This run uses the IHP SG13G2 PDK with a modified .lib file. The gates' delay, capacitance and power values were changed, so the results differ from those of the original IHP SG13G2. The other PDK files (.lef, .gds, wire RC) are unchanged.

[config.mk]
export PLATFORM = ihp-sg13g2
export DESIGN_NAME = sia_receiver
export DESIGN_NICKNAME = d
export VERILOG_FILES = /design/src/rtl/sia_receiver.sv
export SDC_FILE = /design/constraint.sdc
export NUM_CORES = 1
export LEC_CHECK = 0
export BUFFER_PORTS_ARGS = -buffer_cell sg13g2_buf_2
export CORE_AREA = 20 20 215 121
export DETAILED_ROUTE_END_ITERATION = 10
export DIE_AREA = 0 0 235 141
export LIB_FILES = /design/modified/sg13g2_stdcell_typ_1p20V_25C.lib
export PLACE_DENSITY = 0.84
export SLEW_MARGIN = 10
export SYNTH_ARGS = -nofsm -noshare
export SYNTH_HDL_FRONTEND = slang
export SYNTH_SLANG_ARGS = --single-unit
export TNS_END_PERCENT = 100
[constraint.sdc]
create_clock -name clk_i -period 2.5 [get_ports clk_i]
set_input_delay 0.5 -clock clk_i [delete_from_list [all_inputs] [get_ports clk_i]]
set_output_delay 0.5 -clock clk_i [all_outputs]
set_load 0.05 [all_outputs]
[src/rtl/sia_receiver.sv]
// Asynchronous serial receiver: synchronizes rxd/rxc, recovers mid-bit sample points from
// rxd/rxc edges and shifts received bits into the MSB of a right-shifting register.
module sia_receiver #(
   parameter int unsigned SHIFT_REG_WIDTH = 64,
   parameter int unsigned BAUD_RATE_WIDTH = 32
) (
   input  logic                       clk_i,
   input  logic                       reset_i,
   input  logic [5:0]                 bits_i,
   input  logic [BAUD_RATE_WIDTH-1:0] baud_i,
   input  logic                       eedd_i,
   input  logic                       eedc_i,
   input  logic                       rxd_i,
   input  logic                       rxc_i,
   output logic [SHIFT_REG_WIDTH-1:0] dat_o,
   output logic                       idle_o,
   output logic                       sample_to
);

   localparam logic [BAUD_RATE_WIDTH-1:0] BaudOne = BAUD_RATE_WIDTH'(1);

   logic                       r_rxd_meta, r_rxd_sync, r_rxd_prev;
   logic                       r_rxc_meta, r_rxc_sync, r_rxc_prev;
   logic [BAUD_RATE_WIDTH-1:0] r_baud;
   logic [5:0]                 r_bits;
   logic [SHIFT_REG_WIDTH-1:0] r_dat;
   logic                       r_sample;

   logic                       w_idle;
   logic                       w_start;
   logic                       w_edge;
   logic                       w_sample;
   logic [BAUD_RATE_WIDTH-1:0] w_baud_d;
   logic [5:0]                 w_bits_d;
   logic [SHIFT_REG_WIDTH-1:0] w_dat_d;

   always_comb begin
      w_idle   = (r_bits == 6'd0);
      w_start  = w_idle & r_rxd_prev & ~r_rxd_sync;
      w_edge   = (eedd_i & (r_rxd_prev ^ r_rxd_sync)) |
                 (eedc_i & r_rxc_sync & ~r_rxc_prev);
      // Any resync (including the frame start) wins over the sample/reload of this clock.
      w_sample = ~w_edge & ~w_start & (r_baud == '0);

      w_baud_d = r_baud - BaudOne;
      if (w_edge || w_start) begin
         w_baud_d = baud_i >> 1;
      end else if (w_sample) begin
         w_baud_d = baud_i;
      end

      w_bits_d = r_bits;
      w_dat_d  = r_dat;
      if (w_start) begin
         w_bits_d = bits_i;
      end else if (w_sample && !w_idle) begin
         w_bits_d = r_bits - 6'd1;
         w_dat_d  = {r_rxd_sync, r_dat[SHIFT_REG_WIDTH-1:1]};
      end
   end

   always_ff @(posedge clk_i or negedge reset_i) begin
      if (!reset_i) begin
         r_rxd_meta <= 1'b1;
         r_rxd_sync <= 1'b1;
         r_rxd_prev <= 1'b1;
         r_rxc_meta <= 1'b0;
         r_rxc_sync <= 1'b0;
         r_rxc_prev <= 1'b0;
         r_baud     <= '0;
         r_bits     <= 6'd0;
         r_dat      <= '1;
         r_sample   <= 1'b0;
      end else begin
         r_rxd_meta <= rxd_i;
         r_rxd_sync <= r_rxd_meta;
         r_rxd_prev <= r_rxd_sync;
         r_rxc_meta <= rxc_i;
         r_rxc_sync <= r_rxc_meta;
         r_rxc_prev <= r_rxc_sync;
         r_baud     <= w_baud_d;
         r_bits     <= w_bits_d;
         r_dat      <= w_dat_d;
         r_sample   <= w_sample;
      end
   end

   assign dat_o     = r_dat;
   assign idle_o    = w_idle;
   assign sample_to = r_sample;

endmodule

[ihp-sg13g2_excerpts/config.mk]
# Some lines of ihp-sg13g2/config.mk
# A value set with ?= is a default, which the design's own settings replace.
export DONT_USE_CELLS += \
sg13g2_lgcp_1 \
sg13g2_sighold \
sg13g2_slgcp_1 \
sg13g2_dfrbp_2
export IO_PLACER_V ?= Metal2
export IO_PLACER_H ?= Metal3
export CORE_MARGIN ?= 17.5
export PLACE_DENSITY ?= 0.65
export MIN_ROUTING_LAYER    ?= Metal2
export MAX_ROUTING_LAYER    ?= Metal5
[ihp-sg13g2_excerpts/tech.lef]
# Some lines of ihp-sg13g2/lef/sg13g2_tech.lef
LAYER Metal2
  TYPE ROUTING ;
  DIRECTION VERTICAL ;
  PITCH 0.48 ;
  WIDTH 0.20 ;
END Metal2
LAYER Metal3
  TYPE ROUTING ;
  DIRECTION HORIZONTAL ;
  PITCH 0.42 ;
  WIDTH 0.20 ;
END Metal3
LAYER Metal4
  TYPE ROUTING ;
  DIRECTION VERTICAL ;
  PITCH 0.48 ;
  WIDTH 0.20 ;
END Metal4
LAYER Metal5
  TYPE ROUTING ;
  DIRECTION HORIZONTAL ;
  PITCH 0.42 ;
  WIDTH 0.20 ;
END Metal5
# Some lines of ihp-sg13g2/lef/sg13g2_stdcell.lef
SITE CoreSite
  CLASS CORE ;
  SIZE 0.48 BY 3.78 ;
END CoreSite
[ihp-sg13g2_excerpts/setRC.tcl]
# Some lines of ihp-sg13g2/setRC.tcl
# Resistance in kohm and capacitance in pF, per um of wire. Final timing uses extracted values instead.
set_layer_rc -layer Metal2 -resistance 2.53519E-03 -capacitance 1.69121E-04
set_layer_rc -layer Metal3 -resistance 1.54329E-03 -capacitance 1.82832E-04
set_layer_rc -layer Metal4 -resistance 6.31424E-04 -capacitance 1.66454E-04
set_layer_rc -layer Metal5 -resistance 6.84051E-04 -capacitance 8.57431E-05
set_wire_rc -signal -resistance 2.07259E-03 -capacitance 1.73072E-04
set_wire_rc -clock -resistance 2.48603E-03 -capacitance 1.44812E-04
[ihp-sg13g2_excerpts/modified/cells.lib]
/* modified .lib (not the original values) */
/* An excerpt, not the whole library; the values are the modified ones that the flow read. Cells:
   for some kinds of gate, the type with the most instances after synthesis. Some cells of the worst
   setup path after synthesis are included. Delay tables are given for some arcs of that path, cut
   to the rows and columns near its slews and loads. Of an arc's conditions, only those that set its
   delay on the path are kept. The other tables are samples, cut to their first index points.
   Everything else is left out. */
/* /design/modified/sg13g2_stdcell_typ_1p20V_25C.lib (modified) */
library (sg13g2_stdcell_typ_1p20V_25C) {
  delay_model : table_lookup;
  capacitive_load_unit (1,pf);
  leakage_power_unit : "1pW";
  time_unit : "1ns";
  voltage_unit : "1V";
  nom_voltage : 1.2;
  power_lut_template (POWER_7x7ds1) {
    variable_1 : input_transition_time;
    variable_2 : total_output_net_capacitance;
  }
  lu_table_template (TIMING_DELAY_7x7ds1) {
    variable_1 : input_net_transition;
    variable_2 : total_output_net_capacitance;
  }
  power_lut_template (passive_POWER_7x1ds1) {
    variable_1 : input_transition_time;
  }
  cell (sg13g2_a21oi_1) {
    area : 9.072;
    cell_leakage_power : 84.713;
    pin (Y) {
      direction : "output";
      function : "!((A1*A2)+B1)";
    }
    pin (A1) {
      direction : "input";
      capacitance : 0.0036167;
    }
    pin (A2) {
      direction : "input";
      capacitance : 0.00365939;
    }
    pin (B1) {
      direction : "input";
      capacitance : 0.00345395;
    }
  }
  cell (sg13g2_a22oi_1) {
    area : 10.8486;
    pin (Y) {
      direction : "output";
      function : "!((A1*A2)+(B1*B2))";
      timing () {
        related_pin : "A1";
        timing_sense : negative_unate;
        timing_type : combinational;
        when : "(A2 * B1)";
        cell_rise (TIMING_DELAY_7x7ds1) {
          index_1 ("0.0186, 0.0966");
          index_2 ("0.001, 0.0234");
          values ( \
            "0.0643496, 0.220804", \
            "0.0976133, 0.260439" \
          );
        }
      }
    }
    pin (A1) {
      direction : "input";
      capacitance : 0.00372433;
    }
    pin (A2) {
      direction : "input";
      capacitance : 0.00371483;
    }
    pin (B1) {
      direction : "input";
      capacitance : 0.00364544;
    }
    pin (B2) {
      direction : "input";
      capacitance : 0.00361847;
    }
  }
  cell (sg13g2_and2_1) {
    area : 9.072;
    cell_leakage_power : 68.805;
    pin (X) {
      direction : "output";
      function : "(A*B)";
      timing () {
        related_pin : "A";
        timing_sense : positive_unate;
        timing_type : combinational;
        cell_rise (TIMING_DELAY_7x7ds1) {
          index_1 ("0.0186, 0.0966, 0.174");
          index_2 ("0.001, 0.0234, 0.039");
          values ( \
            "0.0550269, 0.112118, 0.148392", \
            "0.0817444, 0.139643, 0.175854", \
            "0.0992771, 0.157862, 0.19426" \
          );
        }
      }
    }
    pin (A) {
      direction : "input";
      capacitance : 0.00254256;
    }
    pin (B) {
      direction : "input";
      capacitance : 0.00253612;
    }
  }
  cell (sg13g2_buf_16) {
    area : 45.36;
    pin (X) {
      direction : "output";
      function : "A";
      timing () {
        related_pin : "A";
        timing_sense : positive_unate;
        timing_type : combinational;
        cell_rise (TIMING_DELAY_7x7ds1) {
          index_1 ("0.0186, 0.0966, 0.174");
          index_2 ("0.001, 0.3744");
          values ( \
            "0.0520517, 0.120846", \
            "0.0870573, 0.156962", \
            "0.109764, 0.181543" \
          );
        }
      }
    }
    pin (A) {
      direction : "input";
      capacitance : 0.0155154;
    }
  }
  cell (sg13g2_buf_2) {
    area : 9.072;
    cell_leakage_power : 90.7725;
    pin (X) {
      direction : "output";
      function : "A";
    }
    pin (A) {
      direction : "input";
      capacitance : 0.00238353;
    }
  }
  cell (sg13g2_buf_8) {
    area : 23.5872;
    pin (X) {
      direction : "output";
      function : "A";
      timing () {
        related_pin : "A";
        timing_sense : positive_unate;
        timing_type : combinational;
        cell_rise (TIMING_DELAY_7x7ds1) {
          index_1 ("0.0186, 0.0966, 0.174");
          index_2 ("0.001, 0.1872");
          values ( \
            "0.0519595, 0.119701", \
            "0.087121, 0.155956", \
            "0.109997, 0.180658" \
          );
        }
      }
    }
    pin (A) {
      direction : "input";
      capacitance : 0.00779486;
    }
  }
  cell (sg13g2_dfrbpq_1) {
    area : 48.9888;
    cell_leakage_power : 316.52;
    pin (Q) {
      direction : "output";
      function : "IQ";
      timing () {
        related_pin : "CLK";
        timing_sense : non_unate;
        timing_type : rising_edge;
        cell_rise (TIMING_DELAY_7x7ds1) {
          index_1 ("0.0186, 0.0966, 0.174");
          index_2 ("0.001, 0.0234");
          values ( \
            "0.112545, 0.15952", \
            "0.139596, 0.186985", \
            "0.158077, 0.20538" \
          );
        }
      }
    }
    pin (CLK) {
      direction : "input";
      capacitance : 0.00332362;
      internal_power () {
        rise_power (passive_POWER_7x1ds1) {
          index_1 ("0.0186, 0.0966");
          values ( \
            "0.0118201, 0.0114067" \
          );
        }
      }
    }
    pin (D) {
      direction : "input";
      capacitance : 0.00170354;
    }
    pin (RESET_B) {
      direction : "input";
      capacitance : 0.00610399;
    }
    ff (IQ,IQN) {
      clear : "RESET_B'";
      clocked_on : "CLK";
      next_state : "D";
    }
  }
  cell (sg13g2_inv_1) {
    area : 5.4432;
    cell_leakage_power : 56.0728;
    pin (Y) {
      direction : "output";
      function : "!(A)";
      timing () {
        related_pin : "A";
        timing_sense : negative_unate;
        timing_type : combinational;
        cell_rise (TIMING_DELAY_7x7ds1) {
          index_1 ("0.0186, 0.0966");
          index_2 ("0.001, 0.0234");
          values ( \
            "0.0160405, 0.0662196", \
            "0.0310701, 0.0993556" \
          );
        }
      }
    }
    pin (A) {
      direction : "input";
      capacitance : 0.00235131;
    }
  }
  cell (sg13g2_mux2_1) {
    area : 18.144;
    cell_leakage_power : 108.389;
    pin (X) {
      direction : "output";
      function : "(!S*A0)+(S*A1)";
      timing () {
        related_pin : "A0";
        timing_sense : positive_unate;
        timing_type : combinational;
        cell_rise (TIMING_DELAY_7x7ds1) {
          index_1 ("0.0186, 0.0966");
          index_2 ("0.001, 0.0234");
          values ( \
            "0.0878716, 0.166418", \
            "0.127371, 0.206288" \
          );
        }
      }
    }
    pin (A0) {
      direction : "input";
      capacitance : 0.00278055;
    }
    pin (A1) {
      direction : "input";
      capacitance : 0.00288461;
    }
    pin (S) {
      direction : "input";
      capacitance : 0.00505031;
    }
  }
  cell (sg13g2_nand2_1) {
    area : 7.2576;
    cell_leakage_power : 35.7481;
    pin (Y) {
      direction : "output";
      function : "!(A*B)";
      internal_power () {
        related_pin : "B";
        rise_power (POWER_7x7ds1) {
          index_1 ("0.0186, 0.0966");
          index_2 ("0.001, 0.0234");
          values ( \
            "0.00166879, 0.00179501", \
            "0.00153828, 0.00167855" \
          );
        }
      }
    }
    pin (A) {
      direction : "input";
      capacitance : 0.0034054;
    }
    pin (B) {
      direction : "input";
      capacitance : 0.00351418;
    }
  }
  cell (sg13g2_nand4_1) {
    area : 10.8864;
    pin (Y) {
      direction : "output";
      function : "!(A*B*C*D)";
      timing () {
        related_pin : "A";
        timing_sense : negative_unate;
        timing_type : combinational;
        cell_fall (TIMING_DELAY_7x7ds1) {
          index_1 ("0.0186, 0.0966, 0.174");
          index_2 ("0.001, 0.0234");
          values ( \
            "0.0359996, 0.148812", \
            "0.0524688, 0.169786", \
            "0.0640729, 0.190729" \
          );
        }
      }
    }
    pin (A) {
      direction : "input";
      capacitance : 0.00338782;
    }
    pin (B) {
      direction : "input";
      capacitance : 0.0035522;
    }
    pin (C) {
      direction : "input";
      capacitance : 0.0035743;
    }
    pin (D) {
      direction : "input";
      capacitance : 0.00353922;
    }
  }
  cell (sg13g2_nor2_1) {
    area : 7.2576;
    cell_leakage_power : 67.9973;
    pin (Y) {
      direction : "output";
      function : "!(A+B)";
    }
    pin (A) {
      direction : "input";
      capacitance : 0.00264539;
    }
    pin (B) {
      direction : "input";
      capacitance : 0.00253958;
    }
  }
  cell (sg13g2_nor2_2) {
    area : 10.8864;
    pin (Y) {
      direction : "output";
      function : "!(A+B)";
      timing () {
        related_pin : "B";
        timing_sense : negative_unate;
        timing_type : combinational;
        cell_rise (TIMING_DELAY_7x7ds1) {
          index_1 ("0.0186, 0.0966, 0.174, 0.3294");
          index_2 ("0.001, 0.0234");
          values ( \
            "0.0319927, 0.102297", \
            "0.0531324, 0.137239", \
            "0.0640104, 0.166461", \
            "0.0790962, 0.211147" \
          );
        }
      }
    }
    pin (A) {
      direction : "input";
      capacitance : 0.00504889;
    }
    pin (B) {
      direction : "input";
      capacitance : 0.00487576;
    }
  }
  cell (sg13g2_o21ai_1) {
    area : 9.072;
    cell_leakage_power : 75.984;
    pin (Y) {
      direction : "output";
      function : "!((A1+A2)*B1)";
      timing () {
        related_pin : "B1";
        timing_sense : negative_unate;
        timing_type : combinational;
        when : "(!A1 * A2)";
        cell_rise (TIMING_DELAY_7x7ds1) {
          index_1 ("0.0186, 0.0966");
          index_2 ("0.001, 0.0234, 0.039");
          values ( \
            "0.0296188, 0.117365, 0.176451", \
            "0.056491, 0.166399, 0.22677" \
          );
        }
      }
      internal_power () {
        related_pin : "B1";
        rise_power (POWER_7x7ds1) {
          index_1 ("0.0186, 0.0966");
          index_2 ("0.001, 0.0234, 0.039");
          values ( \
            "0.00162257, 0.00211461, 0.00210731", \
            "0.00147563, 0.00188848, 0.00192582" \
          );
        }
      }
    }
    pin (A1) {
      direction : "input";
      capacitance : 0.00286582;
    }
    pin (A2) {
      direction : "input";
      capacitance : 0.00283951;
    }
    pin (B1) {
      direction : "input";
      capacitance : 0.00272819;
    }
  }
  cell (sg13g2_or4_1) {
    area : 14.5152;
    cell_leakage_power : 63.2956;
    pin (X) {
      direction : "output";
      function : "(A+B+C+D)";
      timing () {
        related_pin : "A";
        timing_sense : positive_unate;
        timing_type : combinational;
        cell_rise (TIMING_DELAY_7x7ds1) {
          index_1 ("0.0186, 0.0966, 0.174");
          index_2 ("0.001, 0.0234");
          values ( \
            "0.0668745, 0.135819", \
            "0.109524, 0.178317", \
            "0.138995, 0.209011" \
          );
        }
      }
    }
    pin (A) {
      direction : "input";
      capacitance : 0.00207028;
    }
    pin (B) {
      direction : "input";
      capacitance : 0.00199772;
    }
    pin (C) {
      direction : "input";
      capacitance : 0.00197151;
    }
    pin (D) {
      direction : "input";
      capacitance : 0.00190583;
    }
  }
  cell (sg13g2_xnor2_1) {
    area : 14.5152;
    cell_leakage_power : 171.395;
    pin (Y) {
      direction : "output";
      function : "!(A^B)";
      timing () {
        related_pin : "A";
        timing_sense : non_unate;
        timing_type : combinational;
        cell_rise (TIMING_DELAY_7x7ds1) {
          index_1 ("0.0186, 0.0966, 0.174");
          index_2 ("0.001, 0.0234");
          values ( \
            "0.0342695, 0.117441", \
            "0.0516208, 0.137707", \
            "0.0623997, 0.155211" \
          );
        }
      }
    }
    pin (A) {
      direction : "input";
      capacitance : 0.00567801;
    }
    pin (B) {
      direction : "input";
      capacitance : 0.00513919;
    }
  }
}
The following results are with the modified .lib, not the original.
; ---- The excerpt's cells in the synthesized netlist
[synth_cells_by_type]
columns = lib_cell, n, total_area_um2
row1 = o21ai_1, 122, 1106.8
row2 = dfrbpq_1, 109, 5339.8
row3 = inv_1, 79, 430.0
row4 = nand2_1, 75, 544.3
row5 = nor2_1, 26, 188.7
row6 = xnor2_1, 11, 159.7
row7 = buf_2, 11, 99.8
row8 = buf_16, 10, 453.6
row9 = a21oi_1, 10, 90.7
row10 = buf_8, 7, 165.1
row11 = a22oi_1, 7, 75.9
row12 = nand4_1, 5, 54.4
row13 = and2_1, 4, 36.3
row14 = mux2_1, 3, 54.4
row15 = or4_1, 3, 43.5
row16 = nor2_2, 1, 10.9
row17 = other types (20), 92, 1041.5
row18 = total, 575, 9895.5

; ---- Slew, load and delay along the worst setup path after synthesis
; OpenSTA, ideal clock, no wires.
[synth_path_start]
path_type = input -> register
input_arrival_ns = 0.5000
[synth_path_arcs]
columns = lib_cell, pins, edges, input_transition_ns, output_load_pF, cell_delay_ns
row1 = a22oi_1, A1 -> Y, fall -> rise, 0.0000, 0.0120, 0.1328
row2 = nand4_1, A -> Y, rise -> fall, 0.1663, 0.0102, 0.1146
row3 = nor2_2, B -> Y, fall -> rise, 0.1034, 0.0079, 0.0806
row4 = buf_8, A -> X, rise -> rise, 0.0668, 0.0584, 0.0948
row5 = buf_16, A -> X, rise -> rise, 0.0408, 0.1318, 0.0862
row6 = buf_16, A -> X, rise -> rise, 0.0438, 0.0702, 0.0762
row7 = nand2_2, B -> Y, rise -> fall, 0.0301, 0.0026, 0.0256
row8 = o21ai_1, B1 -> Y, fall -> rise, 0.0152, 0.0017, 0.0311
[synth_path_end]
t_arrival_ns = 1.1420
required_ns = 2.4044
path_slack_ns = 1.2624

The following results are with the modified .lib, not the original.
==> flow_summary.json <==
{
  "status": "complete, but fails checks",
  "violations": "max-fanout violations",
  "maxSlewViolCount": 0,
  "pwr_density_cell_nw_per_um2": 374,
  "setup_tns_ps": 0,
  "ant_nets": 0,
  "dr.pass1.iters": 4,
  "grt_pass1_wl_um": 30000,
  "fanout_violations": 1,
  "fin_worst_skew_ps": 4.17,
  "synth_area_um2": 9900,
  "overflow": 0,
  "synth_flop_cell": "dfrbpq_1",
  "worstPathRequired_ps": 2650,
  "final_common_cell": "o21ai_1",
  "clock_path_buffers": 2,
  "cp_max_fo": 8,
  "finalCriticalPeriod_ps": 1780,
  "synth_cells": 575,
  "yosysWarnings": 1,
  "clk_pin_slew_ps": 30,
  "area_delta_synth_final_pct": 14.0,
  "cts_hold_buf": 0,
  "cts_tree": "built",
  "nets": 764,
  "cts_setup_buffers": 0,
  "clock_latency_ps": 260,
  "antenna_found_initial": 0,
  "rows": 26,
  "most-common-layout-cells": "122 x o21ai_1, 114 x buf_2, 109 x dfrbpq_1",
  "finalSetupViolCount": 0,
  "cts.sinks": 109,
  "gp_congestion": 0.502,
  "startpoint_type": "register",
  "finalCritPeriodShare": 0.711,
  "timing.final.ws_setup_ps": 722,
  "htreeDepth": 4,
  "slew-limit-headroom": 0.855,
  "cp-end-kind": "register",
  "hold_viol_final": 0,
  "drive_gt1_frac": 0.222,
  "drc": 0,
  "port-buffer-count": 109,
  "hold_class": "reg -> reg",
  "root_buffer": "buf_8",
  "drtIter0Drc": 283,
  "syn-num-nets": 619,
  "taps": 0,
  "crit_type": "reg -> reg",
  "cts_resized": 0,
  "seq_area_frac_synth": 0.540,
  "die_h_um": 141,
  "fin_hold_ws_ps": 139,
  "fmax_ghz": 0.563,
  "grt_pass1_vias": 4517,
  "hpwl_um": 15700,
  "ys_ff_latch": 109,
  "p_total_mw": 4.22,
  "synth_area_per_cell_um2": 17.2,
  "maxCapViolCount": 0,
  "routedWlPerCell_um": 26.8,
  "io_pins": 110,
  "grt_max_degree": 17,
  "grt_use_total": 0.0781,
  "num_antenna_cells": 0,
  "synth_cell_types": 36,
  "core_area_um2": 19100,
  "arrival_ps": 1930,
  "rsz0062_at_grt": "no",
  "wirelength_um": 19300,
  "cts_made_buffers": 17,
  "die_area_um2": 33100,
  "num_vias": 4445,
  "start_util": 0.518,
  "p_leak_nw": 279,
  "viasPerCell": 6.17,
  "preCtsSetupSlack_ps": 726,
  "max_slew.worst_pin.slew_ps": 365,
  "ir_drop_mv": 6.13,
  "die-width_um": 235
}
[per-layer routing]
layer,part of all wire,global-route usage,wire length [um],vias to the layer above
Metal3,0.45,0.129,8770,131
Metal4,0.033,0.00149,646,0
Metal5,0,0,0,-
Metal1,-,-,-,2270
Metal2,0.51,0.189,9910,2044
[power by group]
part	switching [mW]	internal, mW	total, mW
clock network	0.504	0.867	1.37
registers	0.0798	2.51	2.59
logic	0.159	0.100	0.259
[cell type report]
type / instances / area [um^2]
Inverter: 79 / 430
Clock buffer: 20 / 793
Sequential cell: 109 / 5340
Timing Repair Buffer: 162 / 1380
Multi-Input combinational cell: 351 / 3330
Fill cell: 1002 / 7830
[synthesized netlist by cell type (2+ instances only)]
| cell | instances | share of area |
|---|---|---|
| buf_16 | 10 | 0.046 |
| and2_1 | 4 | 0.0037 |
| a221oi_1 | 3 | 0.0044 |
| nand3_1 | 7 | 0.0064 |
| nand4_1 | 5 | 0.0055 |
| xnor2_1 | 11 | 0.016 |
| buf_2 | 11 | 0.010 |
| a21o_1 | 4 | 0.0051 |
| nand2_2 | 16 | 0.018 |
| and4_1 | 3 | 0.0044 |
| xor2_1 | 3 | 0.0044 |
| or4_1 | 3 | 0.0044 |
| buf_4 | 2 | 0.0029 |
| nor4_1 | 10 | 0.011 |
| dfrbpq_1 | 109 | 0.54 |
| nand2b_1 | 5 | 0.0046 |
| or3_1 | 2 | 0.0026 |
| nor3_1 | 13 | 0.012 |
| a21oi_1 | 10 | 0.0092 |
| nor3_2 | 2 | 0.0033 |
| nor2_1 | 26 | 0.019 |
| mux2_1 | 3 | 0.0055 |
| nor2b_1 | 6 | 0.0055 |
| nand2_1 | 75 | 0.055 |
| buf_8 | 7 | 0.017 |
| inv_1 | 79 | 0.043 |
| buf_1 | 6 | 0.0044 |
| a22oi_1 | 7 | 0.0077 |
| nand3b_1 | 2 | 0.0026 |
| o21ai_1 | 122 | 0.11 |
| nor4_2 | 4 | 0.0088 |
[final timing paths]
| path | from | end | slack [ps] | cells after the start |
|---|---|---|---|---|
| hold reg to reg | r_rxc_meta$_DFF_PN0_ | r_rxc_sync$_DFF_PN0_ | 140 | 0 |
| setup / recovery | r_baud[0]$_DFF_PN0_ | dat_o[45]$_DFFE_PN1P_ | 720 | 9 |
| setup reg to reg | r_baud[0]$_DFF_PN0_ | dat_o[45]$_DFFE_PN1P_ | 720 | 9 |
| max in group asynchronous | reset_i | dat_o[60]$_DFFE_PN1P_ | 1380 | 4 |
| min in group asynchronous | reset_i | dat_o[38]$_DFFE_PN1P_ | 450 | 1 |
| hold / removal | r_rxc_meta$_DFF_PN0_ | r_rxc_sync$_DFF_PN0_ | 140 | 0 |
[sequential cells by signal, summed over array words and instances, names as in the netlist]
| name | cells |
|---|---|
| dat_o | 64 |
| r_baud | 32 |
| r_bits | 6 |
| r_rxc_meta | 1 |
| r_rxc_prev | 1 |
| r_rxc_sync | 1 |
| r_rxd_meta | 1 |
| r_rxd_prev | 1 |
| r_rxd_sync | 1 |
| sample_to | 1 |
[worst max-delay path, stage by stage, from the launching register on]
cell      delay [ps]
dfrbpq_1         160
or4_1            260
nor3_2           320
nand4_1          190
nor2_2           170
buf_2            150
buf_1            160
buf_1            170
nand2_1           50
o21ai_1           50
[logic make-up after synthesis]
family | synth area share
DFF | 0.540
buffers and inverters | 0.123
muxes | 0.00550
and+or+nand+nor | 0.171
AOI/OAI and AO/OA | 0.140
xor gates and xnor gates | 0.0205
[per-stage QoR]
| step | area, um^2 | cells | utilization |
|---|---|---|---|
| after global routing | 11300 | 721 | 0.590 |
| after floorplan | 9900 | 575 | - |
| final | 11300 | 721 | 0.590 |
| after CTS | 11300 | 721 | 0.590 |
| after detailed placement | 10500 | 701 | 0.549 |
| after global placement | 10500 | 701 | 0.549 |
Note: power is estimated with default switching activity, not from simulation.
